### config.mk
export PLATFORM = ihp-sg13g2
export DESIGN_NAME = mem_port_arbiter
export DESIGN_NICKNAME = d
export VERILOG_FILES = /design/src/rtl/cpu_mem_pkg.sv /design/src/rtl/mem_arb_pick.sv /design/src/rtl/mem_port_arbiter.sv
export SDC_FILE = /design/constraint.sdc
export NUM_CORES = 1
export LEC_CHECK = 0
export BUFFER_PORTS_ARGS = -buffer_cell sg13g2_buf_2
export CAP_MARGIN = 40
export CORE_ASPECT_RATIO = 0.6
export CORE_MARGIN = 25
export CORE_UTILIZATION = 47
export CTS_CLUSTER_DIAMETER = 150
export DETAILED_ROUTE_END_ITERATION = 12
export HOLD_SLACK_MARGIN = 0.15
export PLACE_DENSITY = 0.82
export SETUP_SLACK_MARGIN = 0.2
export SLEW_MARGIN = 10
export SYNTH_ARGS = -nofsm -noshare
export SYNTH_HDL_FRONTEND = slang
export SYNTH_SLANG_ARGS = --single-unit
### constraint.sdc
create_clock -name clk -period 1.7 [get_ports clk]
set_input_delay 0.51 -clock clk [delete_from_list [all_inputs] [get_ports clk]]
set_output_delay 0.51 -clock clk [all_outputs]
set_load 0.01 [all_outputs]
### src/rtl/cpu_mem_pkg.sv
// cpu_mem_pkg: shared types and constants for the CPU memory-port arbiter.
package cpu_mem_pkg;
    typedef enum logic [1:0] {IDLE, ISSUE, DATA} state_t;
    localparam logic [1:0] REQ_LS = 2'd0;
    localparam logic [1:0] REQ_IF = 2'd1;
    localparam logic [1:0] REQ_IO = 2'd2;
    localparam int DEF_ADDR_W = 16;
    localparam int DEF_DATA_W = 16;
endpackage

### src/rtl/mem_arb_pick.sv
// mem_arb_pick: combinational winner select, fixed priority LS > IF > IO with
// starvation flags (IF before IO) overriding the base order.
module mem_arb_pick
    import cpu_mem_pkg::*;
(
    input  logic [2:0] req,
    input  logic [1:0] starve,
    output logic       valid,
    output logic [1:0] id
);
    always_comb begin
        valid = |req;
        id = (starve[0] && req[1]) ? REQ_IF :
             (starve[1] && req[2]) ? REQ_IO :
             req[0] ? REQ_LS :
             req[1] ? REQ_IF : REQ_IO;
    end
endmodule

### src/rtl/mem_port_arbiter.sv
// mem_port_arbiter: shares one synchronous RAM port between LS, IF and IO using an
// IDLE/ISSUE/DATA sequence. Define MEM_ARB_STARVE_EN to enable IF/IO anti-starvation.
module mem_port_arbiter
    import cpu_mem_pkg::*;
#(
    parameter int ADDR_W     = DEF_ADDR_W,
    parameter int DATA_W     = DEF_DATA_W,
    parameter int STARVE_MAX = 4
) (
    input  logic              clk,
    input  logic              rst_n,
    input  logic              ls_req,
    input  logic              if_req,
    input  logic              io_req,
    input  logic [ADDR_W-1:0] ls_addr,
    input  logic [ADDR_W-1:0] if_addr,
    input  logic [ADDR_W-1:0] io_addr,
    input  logic [DATA_W-1:0] ls_wdata,
    input  logic              ls_we,
    output logic              ls_gnt,
    output logic              if_gnt,
    output logic              io_gnt,
    output logic              ls_done,
    output logic              if_done,
    output logic              io_done,
    output logic [DATA_W-1:0] rdata,
    output logic              mem_en,
    output logic              mem_we,
    output logic [ADDR_W-1:0] mem_addr,
    output logic [DATA_W-1:0] mem_wdata,
    input  logic [DATA_W-1:0] mem_rdata
);
    state_t            state, state_nx;
    logic [2:0]        req, gnt, done;
    logic [1:0]        starve, win;
    logic              win_v, arb, rd;
    logic [DATA_W-1:0] rdata_q;

    assign req = {io_req, if_req, ls_req};
    assign arb = state != ISSUE;

    mem_arb_pick u_pick (
        .req   (req),
        .starve(starve),
        .valid (win_v),
        .id    (win)
    );

    always_comb begin
        state_nx = (state == ISSUE) ? DATA : win_v ? ISSUE : IDLE;
    end

    // gnt stays one-hot for the ISSUE cycle and is handed straight to done.
    always_ff @(posedge clk or negedge rst_n) begin
        if (!rst_n) begin
            state     <= IDLE;
            gnt       <= '0;
            done      <= '0;
            mem_en    <= 1'b0;
            mem_we    <= 1'b0;
            mem_addr  <= '0;
            mem_wdata <= '0;
            rd        <= 1'b0;
            rdata_q   <= '0;
        end else begin
            state  <= state_nx;
            gnt    <= '0;
            done   <= (state == ISSUE) ? gnt : 3'b000;
            mem_en <= 1'b0;
            mem_we <= 1'b0;
            if (state == DATA && rd)
                rdata_q <= mem_rdata;
            if (arb && win_v) begin
                gnt       <= 3'b001 << win;
                mem_en    <= 1'b1;
                mem_we    <= (win == REQ_LS) && ls_we;
                mem_addr  <= (win == REQ_LS) ? ls_addr : (win == REQ_IF) ? if_addr : io_addr;
                mem_wdata <= ls_wdata;
                rd        <= !((win == REQ_LS) && ls_we);
            end
        end
    end

    // Read data is passed through during DATA so it lines up with Done.
    assign rdata   = (state == DATA && rd) ? mem_rdata : rdata_q;
    assign ls_gnt  = gnt[0];
    assign if_gnt  = gnt[1];
    assign io_gnt  = gnt[2];
    assign ls_done = done[0];
    assign if_done = done[1];
    assign io_done = done[2];

`ifdef MEM_ARB_STARVE_EN
    localparam int CW = $clog2(STARVE_MAX + 1);
    for (genvar i = 0; i < 2; i++) begin : g_wait
        logic [CW-1:0] cnt;
        logic          won;
        assign won       = arb && win_v && (win == 2'(i + 1));
        assign starve[i] = cnt == CW'(STARVE_MAX);
        always_ff @(posedge clk or negedge rst_n) begin
            if (!rst_n)
                cnt <= '0;
            else if (!req[i+1] || won)
                cnt <= '0;
            else if (arb && !starve[i])
                cnt <= cnt + 1'b1;
        end
    end
`else
    assign starve = 2'b00;
`endif
endmodule
Word-level counts from Yosys, hierarchy flattened
Index checks and enable logic that the tools add are counted.
{ "op_classes": {"eq_ne": 4, "mux": 11, "n_shift": 1, "reduce_logical": 6} }
{ "ops": {"columns": ["op", "count"], "rows": [
  ["$mux W16", 3],
  ["$mux W2", 3],
  ["$mux W3", 2],
  ["$eq A2 B1 Y1 const B", 2],
  ["$logic_and A1 B1 Y1", 3],
  ["$mux W1", 3],
  ["$reduce_or A3 Y1", 1],
  ["$shl A1 B2 Y3 const A", 1],
  ["$eq A2 B2 Y1 const B", 1],
  ["$logic_not A2 Y1", 1],
  ["$ne A2 B1 Y1 const B", 1],
  ["$logic_not A1 Y1", 1]
]} }
{ "totals": {"output_inout_bits": 56, "ff_bits": 59, "in_bits": 86} }

Depth between registers and ports, before layout
Gate-level depths: netlist of run 1.
{ "depth": {"depth_word": 5, "mapped_depth": 6, "mapped_depth_nobuf": 4} }

Hierarchy
From an unflattened synthesis of run 1, not the netlist that was laid out.
{ "unflattened": {"hier_cells": 169, "hier_area_um2": 4744.6} }
{ "modules_own_cells": {"columns": ["module", "area_per_inst_um2", "cells_per_inst", "n_inst"], "rows": [
  ["mem_port_arbiter", 4675.7, 162, 1],
  ["mem_arb_pick", 68.9, 7, 1]
]} }

Worst setup path before layout of run 1
No wires, ideal clock.
{ "synth_path": {"path_kind": "reg2out", "from": "register state[0]", "to": "output port rdata[0]", "required_ns": 1.190, "stages_incl_launch_ff": 5, "path_buffers": 2, "arrival_time_ns": 0.752, "slack_ns": 0.438, "cell_sequence": "dfrbpq_1 > nand3b_1 > buf_2 > buf_2 > mux2_1"} }
{ "synth_via": {"elab_chain_len": 3} }
{ "synth_rtl": {"columns": ["element", "line", "text"], "rows": [
  ["start: declaration", "mem_port_arbiter.sv:33", "state_t state, state_nx;"],
  ["start signal: assignment", "mem_port_arbiter.sv:66", "state <= state_nx;"],
  ["$eq A2 B2 Y1", "mem_port_arbiter.sv:85", "assign rdata = (state == DATA && rd) ? mem_rdata : rdata_q;"],
  ["$logic_and A1 B1 Y1", "mem_port_arbiter.sv:85", null],
  ["$mux W16", "mem_port_arbiter.sv:85", null],
  ["end: declaration", "mem_port_arbiter.sv:26", "output logic [DATA_W-1:0] rdata,"]
]} }
Every way passes these cells.

Worst setup path after layout of run 1
{ "layout_path": {"from": "register state[0]", "to": "output port rdata[1]"} }
The elaborated chain is that of the path after synthesis.

==> run metrics, run 1 <==
status=finished with violations; failing checks=max-fanout violations; vias in the first global route=between 2k and 2.5k; All-Layer GR Usage=0.06962; Buf/Inv on CP=3; GRT Metal3 Usage=0.1141; Metal3 Wirelength=around 5.4 mm; Max Slew Vio Count=0; reg2reg end=mem_addr[11]; first-pass GRT wire length=16.57 mm; mapped cell area=4668 µm²; routed vias=between 1.5k and 2k; post-synthesis sequential area ratio=0.6086; Max clock buf depth=2; share of cells above drive strength 1=0.4725; hold_buf cts=0; Mapped Cells=about 160; Max FO, Critical Path=8; Hold Path Class=flip-flop to flip-flop; top cells by area, synth=dfrbpq_1 61%, mux2_1 30%, buf_16 2.9%, mux2_2 1.3%, buf_4 0.93%; Critical Path Slowest Stage Cell=dfrbpq_2; most common cell after layout, fill and taps aside=buf_2; Area growth, synth to finish=41.04%; Top delay family on crit path=buffers and inverters; worst-margin pin slew=about 220 ps; Peak Freq=0.6345 GHz; RSZ-0062 raised after global routing=true; Synth cell types=16; largest net degree at the start of global routing=17; critical path's largest stage delay=between 150 and 200 ps; area of the multi-input gates=around 1600 µm²; setup TNS after final layout=0 ps; Die Ht=~130 µm; Initial Utilization=0.4818; Metal2 Routed Length=about 6.3 mm; Pwr Density=roughly 580 nW/µm²; Reg area=between 2000 and 3000 µm²; max-fanout violation count=1; worst setup path class=flip-flop to output pin; Top Usage Layer GRT=Metal2; hpwl dp=9.769 mm; Req. time, crit path=1190 ps; Metal4 Routed Length=~48 µm; number of max-cap violations=0; Remaining Overflow, GRT=0; WL final=11.79 mm; Metal2 Resource Use GR=0.1706; R2R Setup Slk=560 ps; IO Port Bufs=141; Psw=0.6778 mW; yosys synthesis warning count=1; CP Cell Sequence=nand3b_1 -> buf_4 -> buf_16 -> mux2_1 -> buf_2; Pleak=250.3 nW; Final Cycle Share=0.9270; routed length per instance=32.38 µm; layout net count=between 400 and 500; Ports=142; placed cells=316; Via-to-Cell Ratio=a little over 5; crit end category=output pin; clock-pin slew on the worst setup and hold paths=30 ps; # diodes=0; die area=roughly 23000 µm²; First DRT Iteration DRCs=72; Finished Layout Cells=roughly 360; Worst Hold End=done[0]; R2R Path Start=state[0]; Int Power=3.129 mW; hold wc startpoint=gnt[0]; clk_skew=roughly 2.2 ps; CP Launch Type=flip-flop; CTS tree=done; Period minus WS final=1576 ps; final-layout fill cell count=roughly 450; Clock power frac=0.288; CTS Root Cell=buf_4; core area=9689 µm²; worst endpoint data arrival time=~1100 ps; TritonRoute pass-1 iters=4; post-synth net total=248; clock latency on the worst-skew pair=320 ps; final setup fails=0; Site Rows=20; post-synth top area share=0.6086; CTS H-tree depth=4; routability congestion estimate=approximately 0.6; Die Wd=178.7 µm; final hold violation count=0; Sw Ratio=0.1781; post-synthesis register bit count=58; Comb power frac=0.159; Num CTS Buffers=17; TritonCTS Sinks=58; worst-case vdd ir drop=between 8 and 9 mV; Seq pwr share=0.553; GR Metal4 Demand/Resource=0; most frequent cells in the layout=143 x buf_2, 77 x mux2_1, 55 x dfrbpq_1; initial antenna violation count=0; cell depth of the worst flop-to-flop path=6; ANT nets after route=0; average size of a mapped cell=28.82 µm²; slew margin rel.=0.9104; DRC Markers=0; Hold Path Depth=1; # Taps=0; cell accounting for the most synthesized area=dfrbpq_1
-- synth_stat cells (all sizes together) --
library cell and count:
dfrbpq 58, and2 4, a22oi 1, mux2 80
inv 3, buf 9, nand3b 1, nor2b 2
or2 1, nor3 3
-- stage by stage --
stage	hold WS, ps	setup WS (ps)	cell area, µm²	util	total power, mW
2_1_floorplan	265.5	437.8	4668	-	2.374
6_report	270.1	124.1	6584	0.6796	3.807
3_5_place_dp	261.0	231.8	5890	0.6079	2.646
4_1_cts	271.1	128.9	6519	0.6728	3.815
5_1_grt	285.1	57.50	6584	0.6796	3.949
3_3_place_gp	260.3	265.7	5890	0.6079	2.633
-- area by class of cell --
cell class                      count  share of cell area
Clock buffer                       17             0.05952
Inverter                            3            0.004409
Timing Repair Buffer              188              0.2593
Multi-Input combinational cell     92              0.2395
Sequential cell                    58              0.4323
Clock inverter                      6            0.004960
-- worst max-delay path by stage --
stage / to / slack [ps] / start / cells after the start
final: rdata[1] / 120 / state[0] / 5
after global routing: rdata[14] / 60 / state[0] / 5
after CTS: rdata[6] / 130 / state[0] / 5
after detailed placement: mem_addr[10] / 230 / if_req / 6
after global placement: mem_wdata[6] / 270 / if_req / 6
after floorplan: rdata[0] / 440 / state[0] / 4
-- worst reg2reg max path: stages (launching register included) --
cell and delay (ps):
dfrbpq_2 180, buf_1 80, nor2b_2 120, or2_2 190, inv_8 40, buf_1 200, mux2_1 210
-- flip-flops by register name (all words and copies together), names as in the netlist --
signal     cells
gnt            3
mem_we         1
done           3
rd             1
rdata_q       16
mem_addr      16
state          2
mem_wdata     16
-- power by group through the flow --
| stage | logic [mW] | registers, mW | clock network (mW) |
|---|---|---|---|
| after floorplan | 0.247 | 2.13 | 0 |
| after global placement | 0.520 | 2.11 | 0 |
| after detailed placement | 0.528 | 2.12 | 0 |
| after CTS | 0.592 | 2.11 | 1.11 |
| after global routing | 0.655 | 2.12 | 1.17 |
| final | 0.606 | 2.10 | 1.10 |
-- cell families (layout without fill, tap and decap cells) --
group,Yosys count,in the layout,synth area share
compound gates,1,1,0.002324
buf+inv,12,214,0.05363
flops,58,58,0.6086
mux,80,80,0.3121
simple gates,11,11,0.02332
-- per-layer routing --
metal	vias up	part of all wire
Metal1	1022	-
Metal2	862	0.54
Metal3	4	0.46
Metal4	0	0.0041
Metal5	-	0
-- what timing repair did --
action,in CTS,in global routing
endpoints found under the setup margin,16,16
gates resized for setup,11,0
setup buffers,16,9
Note: power is estimated with default switching activity, not from simulation.
==> run 2, diff against run 1 <==
--- a/config.mk
+++ b/config.mk
@@ -13,9 +13,10 @@
 export CTS_CLUSTER_DIAMETER = 150
 export DETAILED_ROUTE_END_ITERATION = 12
 export HOLD_SLACK_MARGIN = 0.15
-export PLACE_DENSITY = 0.82
+export PLACE_DENSITY = 0.81
 export SETUP_SLACK_MARGIN = 0.2
 export SLEW_MARGIN = 10
 export SYNTH_ARGS = -nofsm -noshare
 export SYNTH_HDL_FRONTEND = slang
+export SYNTH_HIERARCHICAL = 1
 export SYNTH_SLANG_ARGS = --single-unit
==> run metrics, run 2 <==
status=finished with violations; yosys synthesis warning count=4 (+3); clock latency on the worst-skew pair=320 ps (about the same); Largest regs=mem_addr (16), mem_wdata (16), rdata_q (16); top cells by area, synth=dfrbpq_1 60%, mux2_1 29%, buf_16 2.9%, mux2_2 1.7%, and2_1 0.76%; routed vias=1917 (+1.5%); initial antenna violation count=0 (unchanged); ANT nets after route=0 (unchanged); routed length per instance=32.04 µm (-1.0%); Site Rows=20 (unchanged); vias in the first global route=2213 (+3.2%); IO Port Bufs=141 (unchanged); layout net count=448 (+0.45%); TritonCTS Sinks=58 (unchanged); Initial Utilization=0.4861 (+0.004224); Die Wd=179.7 µm (+0.58%); Synth cell types=24 (+8); core area=9761 µm² (+0.75%); critical path's largest stage delay=180 ps (about the same); Die Ht=127.8 µm (+0.49%); All-Layer GR Usage=0.06780 (-0.001815); Final Cycle Share=0.9179 (-0.009165); Hold Path Class=flip-flop to flip-flop; clock-pin slew on the worst setup and hold paths=30 ps (about the same); Period minus WS final=1560 ps (-15.58 ps); Via-to-Cell Ratio=5.238 (+0.98%); hpwl dp=9.799 mm (+0.30%); cell depth of the worst flop-to-flop path=6 (unchanged); die area=22970 µm² (+1.1%); Metal3 Wirelength=6.375 mm (+18%); setup TNS after final layout=0 ps (unchanged); final-layout fill cell count=457 (+2.5%); share of cells above drive strength 1=0.4863 (+0.01381); RSZ-0062 raised after global routing=true; Tot Pwr=3.808 mW (about the same); Req. time, crit path=1190 ps (about the same); post-synthesis sequential area ratio=0.5989 (-0.009775); Buf/Inv on CP=2 (-1); first-pass GRT wire length=16.33 mm (-1.5%); Max clock buf depth=2 (unchanged); worst-margin pin slew=215.5 ps (-9.130 ps); CTS Root Cell=buf_4; mapped cell area=4745 µm² (+1.6%); cell accounting for the most synthesized area=dfrbpq_1; critical path depth=4 (-1); # diodes=0 (unchanged); Area growth, synth to finish=38.43%; most instantiated library cell after synthesis=mux2_1; WL final=11.73 mm (-0.48%); Mapped Cells=169 (+4.3%); final hold violation count=0 (unchanged); largest net degree at the start of global routing=17 (unchanged); worst setup path class=flip-flop to output pin; average size of a mapped cell=28.07 µm² (-2.6%); Post-synth top flop=dfrbpq_1; crit end category=output pin; slew margin rel.=0.9141 (+0.003642); CP Cell Sequence=nand3b_1 -> buf_4 -> mux2_1 -> buf_2; CTS H-tree depth=4 (unchanged); CTS tree=done; most frequent cells in the layout=148 x buf_2, 76 x mux2_1, 56 x dfrbpq_1; Top Metal Used=Metal4; CP Launch Type=flip-flop; Metal2 Routed Length=5.310 mm (-16%); Hold Path Depth=1 (unchanged); most frequent cells after synthesis=76 x mux2_1, 58 x dfrbpq_1, 4 x and2_1, 4 x mux2_2; post-synthesis register bit count=58 (unchanged); # Taps=0 (unchanged); DRC Markers=0 (unchanged); Pleak=254.0 nW (+1.5%); clk_skew=3.075 ps (+0.8956 ps); First DRT Iteration DRCs=94 (+31%); Critical Path Slowest Stage Cell=dfrbpq_2; worst endpoint data arrival time=1050 ps (-20 ps); Peak Freq=0.6409 GHz (+1.0%); Top delay family on crit path=buffers and inverters; max-fanout violation count=1 (unchanged); Pwr Density=579.8 nW/µm² (+0.29%); Num CTS Buffers=17 (unchanged); failing checks=max-fanout violations; routability congestion estimate=0.5862 (-4.4%); final setup fails=0 (unchanged); Ports=142 (unchanged); Max FO, Critical Path=8 (unchanged); worst-case vdd ir drop=11.85 mV (+34%); number of max-cap violations=0 (unchanged); Max Slew Vio Count=0 (unchanged); Fin Hold WS=267.1 ps (-3.033 ps); Remaining Overflow, GRT=0 (unchanged); post-synth top area share=0.5989 (-0.009775); Metal4 Routed Length=42 µm (-13%); TritonRoute pass-1 iters=4 (unchanged); most common cell after layout, fill and taps aside=buf_2; final core utilization=0.6729 (-0.006726)
-- run 2: path summary, 6_finish.rpt --
| path | slack (ps) | endpoint | from |
|---|---|---|---|
| max reg2reg | 570 | mem_addr[5] | state[0] |
| min in group asynchronous | 420 | rdata_q[9] | rst_n |
| min reg2reg | 270 | done[0] | gnt[0] |
| min | 270 | done[0] | gnt[0] |
| max | 140 | rdata[1] | state[0] |
| max in group asynchronous | 860 | rd | rst_n |
-- run 2: cell families (layout without fill, tap and decap cells) --
group / Yosys count / after routing / share of synthesized area
AO/OA/AOI/OAI: 5 / 5 / 0.01070
buffers and inverters: 13 / 207 / 0.05124
flip-flops: 58 / 58 / 0.5989
multiplexers: 80 / 80 / 0.3075
other: 1 / 4 / 0.001530
AND/OR/NAND/NOR: 12 / 12 / 0.03021
-- run 2: routing by layer --
| layer | vias to the layer above | GRT usage |
|---|---|---|
| Metal5 | - | 0 |
| Metal4 | 0 | 0 |
| Metal3 | 14 | 0.1304 |
| Metal2 | 869 | 0.1413 |
| Metal1 | 1034 | - |
-- run 2: cell type report --
type	count	area [µm²]	area share
tie	4	29.03	0.004420
inverter	5	41.73	0.006354
multi-input combinational	97	1653	0.2517
clock buffer	17	391.9	0.05967
sequential	58	2845	0.4331
timing repair buffer	179	1575	0.2398
clock inverter	6	32.66	0.004972
-- run 2: per-stage QoR --
step	instance area, µm²	std cells	worst slack (ps)
after floorplan	4766	172	339.8
after detailed placement	6042	331	75.15
after global placement	6042	331	149.2
after global routing	6568	366	67.98
after CTS	6539	362	126.9
final	6568	366	139.7
-- run 2: where the power goes --
group	internal, mW	total, mW	switching, mW
clock network	0.717	1.10	0.382
registers	2.06	2.12	0.0516
logic	0.342	0.594	0.252
total	3.12	3.81	0.685
-- run 2: repair_timing --
action	CTS	global route
resized for setup	6	0
endpoints found under the setup margin	16	16
hold buffers	0	0
setup buffers	8	4
